<file path="src/rtl/mem_arbiter_if.sv">
// Purpose: groups the IF fetch port, DM data port, memory port and stall counter of mem_arbiter.
// Latency: none (wires only).
// Backpressure: req held until ready/ack; slave = arbiter side, master = pipeline/memory side.
interface mem_arbiter_if #(
    parameter int AW = 32,
    parameter int DW = 32
);
    // Fetch stage port
    logic          if_req_i;
    logic [AW-1:0] if_addr_i;
    logic          flush_i;
    logic          if_ready_o;
    logic [DW-1:0] if_rdata_o;
    // Data stage port
    logic          dm_req_i;
    logic          dm_we_i;
    logic [AW-1:0] dm_addr_i;
    logic [DW-1:0] dm_wdata_i;
    logic          dm_ready_o;
    logic [DW-1:0] dm_rdata_o;
    // Memory port
    logic          mem_req_o;
    logic          mem_we_o;
    logic [AW-1:0] mem_addr_o;
    logic [DW-1:0] mem_wdata_o;
    logic          mem_ack_i;
    logic [DW-1:0] mem_rdata_i;
    // Memory-induced stall cycle counter
    logic [15:0]   stall_cnt_o;

    modport slave (
        input  if_req_i, if_addr_i, flush_i,
        input  dm_req_i, dm_we_i, dm_addr_i, dm_wdata_i,
        input  mem_ack_i, mem_rdata_i,
        output if_ready_o, if_rdata_o, dm_ready_o, dm_rdata_o,
        output mem_req_o, mem_we_o, mem_addr_o, mem_wdata_o,
        output stall_cnt_o
    );

    modport master (
        output if_req_i, if_addr_i, flush_i,
        output dm_req_i, dm_we_i, dm_addr_i, dm_wdata_i,
        output mem_ack_i, mem_rdata_i,
        input  if_ready_o, if_rdata_o, dm_ready_o, dm_rdata_o,
        input  mem_req_o, mem_we_o, mem_addr_o, mem_wdata_o,
        input  stall_cnt_o
    );
endinterface

</file>
<file path="src/rtl/mem_arbiter.sv">
// Purpose: arbitrates IF/DM stages onto one single-port memory (DM priority), counts stall cycles.
// Latency: req cycle 0 -> mem_req_o cycle 1 -> ack cycle k -> ready pulse k+1 -> idle k+2.
// Backpressure: requesters hold req until their ready pulse; memory holds off via mem_ack_i.
// Ports: clk_i, rst_i (async active-low) plus bus (mem_arbiter_if.slave) carrying all handshakes.
module mem_arbiter #(
    parameter int AW = 32,
    parameter int DW = 32
) (
    input  logic          clk_i,
    input  logic          rst_i,
    mem_arbiter_if.slave  bus
);
    typedef enum logic [1:0] {IDLE, IF_BUSY, DM_BUSY, RESP} state_t;

    state_t        state_q, state_d;
    logic          owner_dm_q, owner_dm_d;
    logic          drop_q, drop_d;
    logic          we_q, we_d;
    logic [AW-1:0] addr_q, addr_d;
    logic [DW-1:0] wdata_q, wdata_d;
    logic [DW-1:0] if_rdata_q, if_rdata_d;
    logic [DW-1:0] dm_rdata_q, dm_rdata_d;
    logic [15:0]   stall_q, stall_d;

    logic busy;
    logic if_ready;
    logic dm_ready;

    // All outputs are decoded from state or come straight from registers.
    assign busy     = (state_q == IF_BUSY) || (state_q == DM_BUSY);
    assign if_ready = (state_q == RESP) && !owner_dm_q && !drop_q;
    assign dm_ready = (state_q == RESP) && owner_dm_q;

    assign bus.mem_req_o   = busy;
    assign bus.mem_we_o    = busy && we_q;
    assign bus.mem_addr_o  = addr_q;
    assign bus.mem_wdata_o = wdata_q;
    assign bus.if_ready_o  = if_ready;
    assign bus.dm_ready_o  = dm_ready;
    assign bus.if_rdata_o  = if_rdata_q;
    assign bus.dm_rdata_o  = dm_rdata_q;
    assign bus.stall_cnt_o = stall_q;

    always_comb begin
        state_d    = state_q;
        owner_dm_d = owner_dm_q;
        drop_d     = drop_q;
        we_d       = we_q;
        addr_d     = addr_q;
        wdata_d    = wdata_q;
        if_rdata_d = if_rdata_q;
        dm_rdata_d = dm_rdata_q;

        case (state_q)
            IDLE: begin
                // Data access wins: it belongs to the older instruction.
                if (bus.dm_req_i) begin
                    state_d    = DM_BUSY;
                    owner_dm_d = 1'b1;
                    addr_d     = bus.dm_addr_i;
                    we_d       = bus.dm_we_i;
                    wdata_d    = bus.dm_wdata_i;
                end else if (bus.if_req_i) begin
                    state_d    = IF_BUSY;
                    owner_dm_d = 1'b0;
                    addr_d     = bus.if_addr_i;
                    we_d       = 1'b0;
                    wdata_d    = '0;
                end
            end
            IF_BUSY, DM_BUSY: begin
                // A flushed fetch still runs to completion on the memory side;
                // only its ready pulse is swallowed.
                if ((state_q == IF_BUSY) && bus.flush_i) begin
                    drop_d = 1'b1;
                end
                if (bus.mem_ack_i) begin
                    state_d = RESP;
                    if (owner_dm_q) begin
                        dm_rdata_d = bus.mem_rdata_i;
                    end else begin
                        if_rdata_d = bus.mem_rdata_i;
                    end
                end
            end
            RESP: begin
                state_d = IDLE;
                drop_d  = 1'b0;
            end
            default: begin
                state_d = IDLE;
            end
        endcase
    end

    // Saturating count of cycles where a stage waits on memory.
    always_comb begin
        stall_d = stall_q;
        if ((bus.if_req_i || bus.dm_req_i) && !if_ready && !dm_ready && (stall_q != 16'hFFFF)) begin
            stall_d = stall_q + 16'd1;
        end
    end

    always_ff @(posedge clk_i or negedge rst_i) begin
        if (!rst_i) begin
            state_q    <= IDLE;
            owner_dm_q <= 1'b0;
            drop_q     <= 1'b0;
            we_q       <= 1'b0;
            addr_q     <= '0;
            wdata_q    <= '0;
            if_rdata_q <= '0;
            dm_rdata_q <= '0;
            stall_q    <= '0;
        end else begin
            state_q    <= state_d;
            owner_dm_q <= owner_dm_d;
            drop_q     <= drop_d;
            we_q       <= we_d;
            addr_q     <= addr_d;
            wdata_q    <= wdata_d;
            if_rdata_q <= if_rdata_d;
            dm_rdata_q <= dm_rdata_d;
            stall_q    <= stall_d;
        end
    end
endmodule

</file>
<file path="src/flat_wrapper.sv">
// flat-port wrapper written by rule: the top's interface ports become plain ports
module mem_arbiter_flat 
#(
    parameter int AW = 32,
    parameter int DW = 32
)
  (clk_i, rst_i, bus_if_req_i, bus_if_addr_i, bus_flush_i, bus_dm_req_i, bus_dm_we_i, bus_dm_addr_i, bus_dm_wdata_i, bus_mem_ack_i, bus_mem_rdata_i, bus_if_ready_o, bus_if_rdata_o, bus_dm_ready_o, bus_dm_rdata_o, bus_mem_req_o, bus_mem_we_o, bus_mem_addr_o, bus_mem_wdata_o, bus_stall_cnt_o);
  mem_arbiter_if #(.AW(AW), .DW(DW)) bus_i ();
  input  logic clk_i;
  input  logic rst_i;
  input wire logic [$bits(bus_i.if_req_i)-1:0] bus_if_req_i;
  input wire logic [$bits(bus_i.if_addr_i)-1:0] bus_if_addr_i;
  input wire logic [$bits(bus_i.flush_i)-1:0] bus_flush_i;
  input wire logic [$bits(bus_i.dm_req_i)-1:0] bus_dm_req_i;
  input wire logic [$bits(bus_i.dm_we_i)-1:0] bus_dm_we_i;
  input wire logic [$bits(bus_i.dm_addr_i)-1:0] bus_dm_addr_i;
  input wire logic [$bits(bus_i.dm_wdata_i)-1:0] bus_dm_wdata_i;
  input wire logic [$bits(bus_i.mem_ack_i)-1:0] bus_mem_ack_i;
  input wire logic [$bits(bus_i.mem_rdata_i)-1:0] bus_mem_rdata_i;
  output wire logic [$bits(bus_i.if_ready_o)-1:0] bus_if_ready_o;
  output wire logic [$bits(bus_i.if_rdata_o)-1:0] bus_if_rdata_o;
  output wire logic [$bits(bus_i.dm_ready_o)-1:0] bus_dm_ready_o;
  output wire logic [$bits(bus_i.dm_rdata_o)-1:0] bus_dm_rdata_o;
  output wire logic [$bits(bus_i.mem_req_o)-1:0] bus_mem_req_o;
  output wire logic [$bits(bus_i.mem_we_o)-1:0] bus_mem_we_o;
  output wire logic [$bits(bus_i.mem_addr_o)-1:0] bus_mem_addr_o;
  output wire logic [$bits(bus_i.mem_wdata_o)-1:0] bus_mem_wdata_o;
  output wire logic [$bits(bus_i.stall_cnt_o)-1:0] bus_stall_cnt_o;
  assign bus_i.if_req_i = bus_if_req_i;
  assign bus_i.if_addr_i = bus_if_addr_i;
  assign bus_i.flush_i = bus_flush_i;
  assign bus_i.dm_req_i = bus_dm_req_i;
  assign bus_i.dm_we_i = bus_dm_we_i;
  assign bus_i.dm_addr_i = bus_dm_addr_i;
  assign bus_i.dm_wdata_i = bus_dm_wdata_i;
  assign bus_i.mem_ack_i = bus_mem_ack_i;
  assign bus_i.mem_rdata_i = bus_mem_rdata_i;
  assign bus_if_ready_o = bus_i.if_ready_o;
  assign bus_if_rdata_o = bus_i.if_rdata_o;
  assign bus_dm_ready_o = bus_i.dm_ready_o;
  assign bus_dm_rdata_o = bus_i.dm_rdata_o;
  assign bus_mem_req_o = bus_i.mem_req_o;
  assign bus_mem_we_o = bus_i.mem_we_o;
  assign bus_mem_addr_o = bus_i.mem_addr_o;
  assign bus_mem_wdata_o = bus_i.mem_wdata_o;
  assign bus_stall_cnt_o = bus_i.stall_cnt_o;
  mem_arbiter #(.AW(AW), .DW(DW)) u_core (.clk_i(clk_i), .rst_i(rst_i), .bus(bus_i));
endmodule
</file>
<file path="config.mk">
export PLATFORM = ihp-sg13g2
export DESIGN_NAME = mem_arbiter_flat
export DESIGN_NICKNAME = d
export VERILOG_FILES = /design/src/rtl/mem_arbiter_if.sv /design/src/rtl/mem_arbiter.sv /design/src/flat_wrapper.sv
export SDC_FILE = /design/constraint.sdc
export NUM_CORES = 1
export LEC_CHECK = 0
export ABC_AREA = 1
export BUFFER_PORTS_ARGS = -buffer_cell sg13g2_buf_4
export CORE_ASPECT_RATIO = 1.2
export CORE_MARGIN = 18
export CORE_UTILIZATION = 50
export CTS_CLUSTER_DIAMETER = 200
export DETAILED_ROUTE_END_ITERATION = 16
export PLACE_DENSITY = 0.91
export REMOVE_ABC_BUFFERS = 1
export SLEW_MARGIN = 20
export SYNTH_ARGS = -nofsm -noshare
export SYNTH_HDL_FRONTEND = slang
export SYNTH_SLANG_ARGS = --single-unit
export TNS_END_PERCENT = 5
</file>
<file path="constraint.sdc">
create_clock -name clk_i -period 1.8 [get_ports clk_i]
set_clock_uncertainty 0.05 [all_clocks]
set_input_delay 0.36 -clock clk_i [delete_from_list [all_inputs] [get_ports clk_i]]
set_output_delay 0.36 -clock clk_i [all_outputs]
set_load 0.1 [all_outputs]
</file>
==> results of run 1 <==
worst min-delay path, cell delays in order:
cell     delay (ns)
buf_4          0.06
inv_1          0.03
o21ai_1        0.05
flip-flops by register name, indices dropped and copies added, names as in the netlist:
name	cells
u_core.drop_q	1
u_core.we_q	1
u_core.owner_dm_q	1
u_core.bus.mem_wdata_o	32
u_core.bus.stall_cnt_o	16
u_core.bus.dm_rdata_o	32
u_core.bus.if_rdata_o	32
u_core.state_q	2
u_core.bus.mem_addr_o	32
cell families after synthesis:
| group | after synthesis | synth area share, % |
|---|---|---|
| buf+inv | 128 | 7.107 |
| compound gates | 172 | 13.35 |
| xor+xnor | 3 | 0.3716 |
| flops | 149 | 62.29 |
| simple gates | 248 | 16.88 |
per-stage QoR:
| step | setup slack [ns] | cells | TNS (ns) |
|---|---|---|---|
| 3_3_place_gp | 0.1479 | 1034 | 0 |
| 4_1_cts | 0.04680 | 1096 | 0 |
| 3_5_place_dp | 0.07953 | 1036 | 0 |
| 6_report | 0.1217 | 1101 | 0 |
| 5_1_grt | -0.05430 | 1101 | -0.3784 |
| 2_1_floorplan | -1.536 | 660 | -136.06 |
worst max-delay path by stage:
stage	startpoint	end	slack [ns]	depth (start not counted)
2_1_floorplan	bus_dm_req_i	u_core.state_q[0]$_DFFE_PN0P_	-1.54	6
3_3_place_gp	u_core.bus.stall_cnt_o[0]$_DFFE_PN0P_	u_core.bus.stall_cnt_o[5]$_DFFE_PN0P_	0.15	11
3_5_place_dp	u_core.bus.stall_cnt_o[0]$_DFFE_PN0P_	u_core.bus.stall_cnt_o[9]$_DFFE_PN0P_	0.08	10
4_1_cts	u_core.bus.stall_cnt_o[0]$_DFFE_PN0P_	u_core.bus.stall_cnt_o[7]$_DFFE_PN0P_	0.05	10
5_1_grt	u_core.bus.stall_cnt_o[2]$_DFFE_PN0P_	u_core.bus.stall_cnt_o[3]$_DFFE_PN0P_	-0.05	12
6_report	u_core.bus.stall_cnt_o[2]$_DFFE_PN0P_	u_core.bus.stall_cnt_o[8]$_DFFE_PN0P_	0.12	12
what timing repair did:
item | CTS | global route
setup buffers | 0 | 5
hold buffers | 0 | 0
gates resized for setup | 0 | 8
setup endpoints to repair | 0 | 14
area by class of cell:
type	instances	area share (%)
clock buffer	49	8.437
multi-input combinational	423	20.11
timing repair buffer	381	27.44
sequential	149	40.96
clock inverter	11	0.3358
inverter	88	2.717
cell usage in the layout (no fill, tap or decap), types with 2 or more instances in the layout:
cell        n
buf_4     286
o21ai_1   167
nand2_1   164
dfrbpq_1  147
inv_1      96
buf_1      83
buf_8      35
nand2b_1   32
buf_16     16
nand3_1    15
nor2_1     11
nand2_2    11
buf_2      10
nor3_1      6
a21oi_1     4
inv_2       3
nor3_2      3
and2_1      2
nand4_1     2
xor2_1      2
dfrbpq_2    2
per-layer routing:
metal	vias to the layer above	routed length (microns)	GRT usage, %
Metal5	-	0	0
Metal4	0	1110	0.7303
Metal3	177	12410	16.28
Metal2	2869	17330	30.61
Metal1	3158	-	-
power by group:
group          total, mW  switching, mW  internal (mW)
Sequential          7.13          0.593           6.53
Combinational       8.64           6.47           2.17
Clock               3.81           1.16           2.65
Total               19.6           8.23           11.4
==> impl_metrics.py, run 1 <==
metrics = {
    "logic_synthesis": {
        "ys_warn_count": 1,
        "yosys_most_used_dff": "dfrbpq_1",
        "yosys-top-cells-area": "dfrbpq_1 62%, o21ai_1 13%, nand2_1 10%",
        "yosys.cell_count.top_type": "o21ai_1",
        "synthDistinctLibCells": 23,
        "netlist.area_leader.share_pct": 62.29,
        "syn_avg_cell_area_sq_um": 16.74,
        "syn-cell-area_sq_um": 11720,
        "ys_ff_latch": 149,
        "synth-seq-area-share_pct": 62.29,
        "synth_common_cells": "167 x o21ai_1, 164 x nand2_1, 149 x dfrbpq_1",
        "yosysTopAreaCell": "dfrbpq_1",
        "syn_inst": 700,
    },
    "die": {
        "ios": 283,
        "die_x_microns": 175.7,
        "core_area_sq_um": 23150,
        "die-area_sq_um": 35800,
        "initial_core_util_pct": 50.61,
        "tap_cells": 0,
        "fp-row-count": 44,
        "die_h_microns": 203.7,
    },
    "sta": {
        "fin_crit_sh_pct": 93.24,
        "post-route-min-period_ns": 1.678,
        "worstMarginPinSlew_ns": 0.2285,
        "hold_viol_final": 0,
        "slew_violations": 0,
        "setup_viol": 0,
        "fmax_mhz": 595.8,
        "slew_headroom_pct": 90.89,
        "fanout_violations": 1,
        "holdWs_ns": 0.1186,
    },
    "detailed_routing": {
        "route.vias.total": 6204,
        "drc": 0,
        "wl_per_cell_microns": 28.03,
        "routed_wl_microns": 30860,
        "drtIter0Drc": 355,
        "drt_first_pass_iters": 4,
        "drtAntennaViolNets": 0,
        "via_per_inst": 5.635,
    },
    "clock_tree": {
        "tritoncts.num_buffers": 49,
        "clk_latency_ns": 0.36,
        "root_buffer": "buf_8",
        "cts_sinks": 149,
        "cts.path.max_buffers": 3,
        "cts_tree": "done",
        "cts.clk_slew.worst_paths_ns": 0.03,
        "h-tree-depth": 5,
    },
    "global_routing": {
        "antenna_found_initial": 0,
        "grt_pass1_vias": 6225,
        "grt_pass1_wl_microns": 46040,
        "track_usage_pct": 11.47,
        "overflow": 0,
        "grt_max_degree": 17,
    },
    "final_layout": {
        "nNetsFinal": 1227,
        "syn2layout_area_growth_pct": 52.15,
        "utilization_pct": 77.01,
        "multi_input_area_sq_um": 3585,
        "final_area_sq_um": 17830,
        "nFillCells": 897,
        "n_antenna_cell": 0,
        "ff_latch_area_sq_um": 7303,
        "drive_above_1_share_pct": 33.24,
    },
    "hold_path": {
        "hold_class": "in2reg",
        "whs_endpoint": "u_core.bus.mem_wdata_o[10]$_DFFE_PN0P_",
        "holdCritStartpoint": "bus_dm_wdata_i[10]",
        "whs_path_depth": 3,
    },
    "status": {
        "violations": "max-fanout violations",
        "status": "complete, but fails checks",
    },
    "placed_design": {
        "portBuffers": 282,
        "dp_hpwl_microns": 23910,
        "gp_congestion": 0.5970,
        "postPlaceCellArea_sq_um": 16200,
    },
    "critical_path": {
        "path_class": "reg2reg",
        "rrSetupSlack_ns": 0.12,
        "r2r-start": "u_core.bus.stall_cnt_o[2]$_DFFE_PN0P_",
        "cp-end-kind": "flop",
        "worst_path_dominant_cell_family": "simple AND/OR/NAND/NOR gates",
        "reg2reg_depth": 12,
        "crit_arrival_ns": 1.87,
        "r2r_end": "u_core.bus.stall_cnt_o[8]$_DFFE_PN0P_",
        "path_common_cell": "nor3_2",
        "start_kind": "flop",
        "max_stage_delay_ns": 0.23,
        "path_cells": "inv_2 -> nor3_2 -> nand4_1 -> nor3_2 -> nand4_1 -> nor3_2 -> nand3_1 -> buf_4 -> buf_1 -> nand2_2 -> nand2_1 -> nand2_1",
        "path_buf_inv": 3,
        "crit_fanout": 6,
        "cp_slowest_cell": "dfrbpq_1",
        "cp_data_required_time_ns": 1.99,
    },
    "pwr": {
        "total_power_mw": 19.58,
        "p_per_area_nw_per_um2": 1098,
        "power_leakage_nw": 518.4,
        "vdd_ir_drop_max_mv": 20.42,
    },
    "run": {
        "maxCapViolations": 0,
    },
}
No activity file was read; power rests on OpenSTA's default activity.
==> run 2, diff against run 1 <==
--- a/config.mk
+++ b/config.mk
@@ -5,14 +5,15 @@
 export SDC_FILE = /design/constraint.sdc
 export NUM_CORES = 1
 export LEC_CHECK = 0
-export ABC_AREA = 1
 export BUFFER_PORTS_ARGS = -buffer_cell sg13g2_buf_4
 export CORE_ASPECT_RATIO = 1.2
 export CORE_MARGIN = 18
-export CORE_UTILIZATION = 50
+export CORE_UTILIZATION = 49
 export CTS_CLUSTER_DIAMETER = 200
 export DETAILED_ROUTE_END_ITERATION = 16
-export PLACE_DENSITY = 0.91
+export GPL_ROUTABILITY_DRIVEN = 1
+export PLACE_DENSITY = 0.9
+export RECOVER_POWER = 50
 export REMOVE_ABC_BUFFERS = 1
 export SLEW_MARGIN = 20
 export SYNTH_ARGS = -nofsm -noshare
==> impl_metrics.py, run 2 <==
metrics = {
    "status": {
        "status": "complete, but fails checks",
        "violations": "max-fanout violations",
    },
    "clock_tree": {
        "cts_resized": 0,
        "cts.clk_slew.worst_paths_ns": 0.03,
        "tritoncts.num_buffers": 49,
        "clk_latency_ns": 0.36,
        "ctsHoldBuffers": 0,
        "cts_sinks": 149,
        "cts_tree": "done",
        "cts.path.max_buffers": 3,
        "root_buffer": "buf_8",
        "h-tree-depth": 5,
        "cts_setup_buffers": 0,
    },
    "critical_path": {
        "r2r_end": "u_core.bus.if_rdata_o[3]$_DFFE_PN0P_",
        "start_kind": "flop",
        "crit_arrival_ns": 1.17,
        "reg2reg_depth": 6,
        "rrSetupSlack_ns": 0.31,
        "cp-end-kind": "primary output",
        "cp_slowest_cell": "dfrbpq_1",
        "r2r-start": "u_core.state_q[0]$_DFFE_PN0P_",
        "max_stage_delay_ns": 0.25,
        "cp-startpoint": "u_core.state_q[0]$_DFFE_PN0P_",
        "crit_fanout": 7,
        "cp_data_required_time_ns": 1.39,
        "path_cells": "xor2_1 -> and2_1 -> buf_4",
        "path_class": "reg2out",
    },
    "pwr": {
        "clkPwrFrac_pct": 19.0,
        "p_int_mw": 11.53,
        "combPwrFrac_pct": 44.5,
        "p_per_area_nw_per_um2": 1196,
        "power_leakage_nw": 575.1,
        "total_power_mw": 20.06,
        "vdd_ir_drop_max_mv": 12.60,
        "power_switching_mw": 8.533,
        "switching_share_pct": 42.53,
        "p_seq_share_pct": 36.6,
    },
    "sta": {
        "fmax_mhz": 631.9,
        "worstMarginPinSlew_ns": 0.4525,
        "rsz0062_at_grt": "false",
        "hold_viol_final": 0,
        "slew_violations": 0,
        "setup_tns_ns": 0,
        "worst_slack_ns": 0.2175,
        "slew_headroom_pct": 81.95,
        "setup_viol": 0,
        "fin_crit_sh_pct": 87.92,
        "post-route-min-period_ns": 1.583,
        "fanout_violations": 1,
    },
    "logic_synthesis": {
        "yosys_most_used_dff": "dfrbpq_1",
        "ys_ff_latch": 149,
        "synth-seq-area-share_pct": 63.57,
        "yosys.cell_count.top_type": "dfrbpq_1",
        "syn_avg_cell_area_sq_um": 21.67,
        "syn-cell-area_sq_um": 11480,
        "syn_inst": 530,
        "synth_common_cells": "149 x dfrbpq_1, 71 x mux2_1, 41 x a21oi_1",
        "synthDistinctLibCells": 32,
        "ys_warn_count": 1,
        "yosys-top-cells-area": "dfrbpq_1 64%, mux2_1 11%, a21oi_1 3.2%",
        "yosysTopAreaCell": "dfrbpq_1",
        "netlist.area_leader.share_pct": 63.57,
    },
    "hold_path": {
        "whs_endpoint": "u_core.bus.mem_wdata_o[19]$_DFFE_PN0P_",
        "hold_class": "in2reg",
        "holdCritStartpoint": "bus_dm_wdata_i[19]",
        "whs_path_depth": 3,
    },
    "placed_design": {
        "pre_cts_ws_ns": 0.2406,
        "portBuffers": 282,
        "gp_congestion": 0.5469,
        "placed_cells": 848,
        "dp_hpwl_microns": 24490,
    },
    "global_routing": {
        "grt_max_degree": 17,
        "grt_pass1_wl_microns": 45420,
        "grt_pass1_vias": 5594,
        "track_usage_pct": 11.41,
        "overflow": 0,
        "antenna_found_initial": 0,
    },
    "die": {
        "die_x_microns": 175.7,
        "tap_cells": 0,
        "die-area_sq_um": 35800,
        "die_h_microns": 203.7,
        "initial_core_util_pct": 49.60,
        "ios": 283,
        "core_area_sq_um": 23150,
        "fp-row-count": 44,
    },
    "detailed_routing": {
        "drtIter0Drc": 309,
        "drc": 0,
        "wl_per_cell_microns": 33.54,
        "drtAntennaViolNets": 0,
        "drt_first_pass_iters": 5,
        "route.vias.total": 5440,
        "via_per_inst": 5.991,
        "routed_wl_microns": 30450,
    },
    "final_layout": {
        "finalNonFillerCells": 908,
        "multi_input_area_sq_um": 3476,
        "layout_common_cells": "224 x buf_4, 149 x dfrbpq_1, 126 x buf_1",
        "ff_latch_area_sq_um": 7299,
        "drive_above_1_share_pct": 31.28,
        "nNetsFinal": 1034,
        "nFillCells": 931,
        "n_antenna_cell": 0,
        "final_common_cell": "buf_4",
        "utilization_pct": 72.45,
        "syn2layout_area_growth_pct": 46.07,
    },
    "run": {
        "maxCapViolations": 0,
    },
}
## run 2: stage by stage
step / hold WS (ns) / area, sq um
2_1_floorplan: 0.2312 / 10990
3_3_place_gp: 0.2262 / 15650
3_5_place_dp: 0.2306 / 15650
4_1_cts: 0.09123 / 17210
5_1_grt: 0.09552 / 16770
6_report: 0.1244 / 16770
## run 2: power groups by stage
| stage | combinational (mW) | sequential [mW] | clock [mW] |
|---|---|---|---|
| global placement | 9.20 | 7.31 | 0 |
| detailed placement | 9.33 | 7.37 | 0 |
| floorplan | 1.68 | 12.2 | 0 |
| CTS | 9.38 | 7.38 | 3.84 |
| global route | 9.22 | 7.46 | 3.99 |
| finish | 8.92 | 7.33 | 3.81 |
## run 2: worst max path at each step
stage | end | slack [ns] | cells after the start
floorplan | u_core.bus.dm_rdata_o[0]$_DFFE_PN0P_ | -0.98 | 3
global placement | u_core.we_q$_DFFE_PN0P_ | 0.28 | 8
detailed placement | u_core.bus.mem_wdata_o[2]$_DFFE_PN0P_ | 0.24 | 8
CTS | bus_mem_we_o | 0.17 | 3
global route | bus_mem_we_o | 0.1 | 3
finish | bus_mem_we_o | 0.22 | 3
## run 2: logic make-up (layout without fill, tap and decap cells)
group	after synthesis	in the layout	synth area share, %
flops	149	149	63.57
compound gates	117	117	9.897
simple gates	114	114	8.691
buf+inv	75	453	6.115
mux	71	71	11.22
xor+xnor	4	4	0.5057
## run 2: worst max-delay path, delay by kind of cell, from the launching register on
family / cells / cell delay [ns]
xor gates and xnor gates: 1 / 0.24
DFF: 1 / 0.25
and+or+nand+nor: 1 / 0.15
buffers and inverters: 1 / 0.17
## run 2: cell type report
type / instances / share of cell area [%]
Sequential cell: 149 / 43.52
Timing Repair Buffer: 355 / 25.19
Multi-Input combinational cell: 306 / 20.72
Clock buffer: 49 / 8.967
Inverter: 38 / 1.244
Clock inverter: 11 / 0.3570
## run 2: routing by layer
metal   track usage, %  vias to the layer above  wire length (microns)
Metal5               0                        -                      0
Metal4          0.3903                        0                   1285
Metal3           15.38                      143                  11920
Metal2           31.86                     2598                  17250
Metal1               -                     2699                      -
==> run 3, diff against run 2 <==
--- a/config.mk
+++ b/config.mk
@@ -5,14 +5,15 @@
 export SDC_FILE = /design/constraint.sdc
 export NUM_CORES = 1
 export LEC_CHECK = 0
+export ABC_AREA = 1
 export BUFFER_PORTS_ARGS = -buffer_cell sg13g2_buf_4
 export CORE_ASPECT_RATIO = 1.2
 export CORE_MARGIN = 18
-export CORE_UTILIZATION = 49
+export CORE_UTILIZATION = 50
 export CTS_CLUSTER_DIAMETER = 200
 export DETAILED_ROUTE_END_ITERATION = 16
 export GPL_ROUTABILITY_DRIVEN = 1
-export PLACE_DENSITY = 0.9
+export PLACE_DENSITY = 0.91
 export RECOVER_POWER = 50
 export REMOVE_ABC_BUFFERS = 1
 export SLEW_MARGIN = 20
==> impl_metrics.py, run 3 (same netlist as run 1, synthesis figures left out) <==
metrics = {
    "die": {
        "die_h_microns": 203.7,
        "core_area_sq_um": 23150,
        "fp-row-count": 44,
        "initial_core_util_pct": 50.61,
        "tap_cells": 0,
        "ios": 283,
        "die-area_sq_um": 35800,
        "die_x_microns": 175.7,
    },
    "critical_path": {
        "path_class": "reg2reg",
        "start_kind": "flop",
        "cp_data_required_time_ns": 1.99,
        "crit_fanout": 6,
        "cp-end-kind": "flop",
        "crit_arrival_ns": 1.87,
    },
    "clock_tree": {
        "ctsHoldBuffers": 0,
        "root_buffer": "buf_8",
        "cts_sinks": 149,
        "tritoncts.num_buffers": 49,
        "cts_tree": "done",
        "clk_latency_ns": 0.36,
        "cts.clk_slew.worst_paths_ns": 0.03,
        "h-tree-depth": 5,
        "cts.path.max_buffers": 3,
    },
    "placed_design": {
        "placed_cells": 1036,
        "gp_congestion": 0.5970,
        "portBuffers": 282,
        "dp_hpwl_microns": 23910,
        "postPlaceCellArea_sq_um": 16200,
    },
    "sta": {
        "fanout_violations": 1,
        "fin_crit_sh_pct": 93.15,
        "slew_headroom_pct": 81.71,
        "fmax_mhz": 596.4,
        "hold_viol_final": 0,
        "slew_violations": 0,
        "post-route-min-period_ns": 1.677,
        "setup_viol": 0,
        "worstMarginPinSlew_ns": 0.4587,
        "holdWs_ns": 0.1180,
    },
    "pwr": {
        "power_leakage_nw": 528.0,
        "clkPwrFrac_pct": 19.9,
        "p_int_mw": 11.01,
        "combPwrFrac_pct": 43.2,
        "switching_share_pct": 42.67,
        "p_per_area_nw_per_um2": 1099,
        "power_switching_mw": 8.192,
        "vdd_ir_drop_max_mv": 20.37,
        "p_seq_share_pct": 37.0,
        "total_power_mw": 19.20,
    },
    "detailed_routing": {
        "via_per_inst": 5.617,
        "drt_first_pass_iters": 4,
        "drc": 0,
        "routed_wl_microns": 30830,
        "drtIter0Drc": 326,
        "drtAntennaViolNets": 0,
        "route.vias.total": 6184,
        "wl_per_cell_microns": 28.00,
    },
    "hold_path": {
        "hold_class": "in2reg",
    },
    "global_routing": {
        "overflow": 0,
        "grt_max_degree": 17,
        "antenna_found_initial": 0,
        "grt_pass1_vias": 6225,
        "grt_pass1_wl_microns": 46040,
        "track_usage_pct": 11.47,
    },
    "final_layout": {
        "finalNonFillerCells": 1101,
        "syn2layout_area_growth_pct": 49.04,
        "ff_latch_area_sq_um": 7303,
        "final_common_cell": "buf_4",
        "n_antenna_cell": 0,
        "layout_common_cells": "237 x buf_4, 167 x o21ai_1, 164 x nand2_1",
        "nNetsFinal": 1227,
        "final_area_sq_um": 17460,
        "nFillCells": 935,
        "multi_input_area_sq_um": 3585,
        "drive_above_1_share_pct": 28.34,
    },
    "run": {
        "maxCapViolations": 0,
    },
    "status": {
        "status": "complete, but fails checks",
        "violations": "max-fanout violations",
    },
}
## run 3: cell types whose count changed in the layout (fill, tap and decap cells not counted), sizes merged, moves of 34 or more
| cell | previous run | this run |
|---|---|---|
| a22oi | 34 | 0 |
| o21ai | 39 | 167 |
| nand2 | 41 | 175 |
| mux2 | 71 | 0 |
| a21oi | 41 | 4 |
| inv | 49 | 99 |
| and2 | 39 | 2 |
## run 3: critical path: stages, from the launching register on
cell	delay, ns
dfrbpq_1	0.22
inv_2	0.06
nor3_2	0.12
nand4_1	0.17
nor3_2	0.14
nand4_1	0.19
nor3_2	0.14
nand3_1	0.12
buf_4	0.11
buf_1	0.07
nand2_2	0.07
nand2_1	0.07
nand2_1	0.04
## run 3: power groups by stage
stage / Sequential (mW) / Clock (mW) / Combinational [mW]
floorplan: 11.6 / 0 / 1.39
global placement: 7.08 / 0 / 8.45
detailed placement: 7.12 / 0 / 8.59
CTS: 7.13 / 3.84 / 8.67
global route: 7.20 / 4.00 / 8.63
finish: 7.09 / 3.82 / 8.29
## run 3: through the flow
stage,worst slack [ns],TNS [ns],util (%)
6_report,0.1233,0,75.43
5_1_grt,-0.05430,-0.3784,75.43
4_1_cts,0.04680,0,76.72
3_5_place_dp,0.07953,0,69.97
3_3_place_gp,0.1479,0,69.91
2_1_floorplan,-1.536,-136.06,-
## run 3: path summary, 6_finish.rpt
kind                                                  startpoint                                      to  slack [ns]  depth (start not counted)
max                        u_core.bus.stall_cnt_o[2]$_DFFE_PN0P_   u_core.bus.stall_cnt_o[8]$_DFFE_PN0P_        0.12                         12
max in group asynchronous                                  rst_i    u_core.bus.mem_addr_o[6]$_DFFE_PN0P_        0.89                          3
max reg2reg                u_core.bus.stall_cnt_o[2]$_DFFE_PN0P_   u_core.bus.stall_cnt_o[8]$_DFFE_PN0P_        0.12                         12
min                                           bus_dm_wdata_i[10]  u_core.bus.mem_wdata_o[10]$_DFFE_PN0P_        0.12                          3
min in group asynchronous                                  rst_i   u_core.bus.if_rdata_o[15]$_DFFE_PN0P_        0.43                          2
min reg2reg                u_core.bus.mem_addr_o[20]$_DFFE_PN0P_   u_core.bus.mem_addr_o[20]$_DFFE_PN0P_        0.24                          2
## run 3: repair_timing
action | CTS | global route
setup buffers | 0 | 5
endpoints found under the setup margin | 0 | 14
resized for setup | 0 | 8
## run 3: layout make-up
type                            instances  share of cell area, %
Multi-Input combinational cell        423                  20.53
Inverter                               88                  2.774
Timing Repair Buffer                  381                  25.92
Sequential cell                       149                  41.82
Clock buffer                           49                  8.613
Clock inverter                         11                 0.3429
## run 3: per-layer routing
metal	GRT usage (%)	share of wire [%]	routed length, microns
Metal5	0	0	0
Metal2	30.61	55	17070
Metal3	16.28	40	12420
Metal4	0.7303	4.3	1340
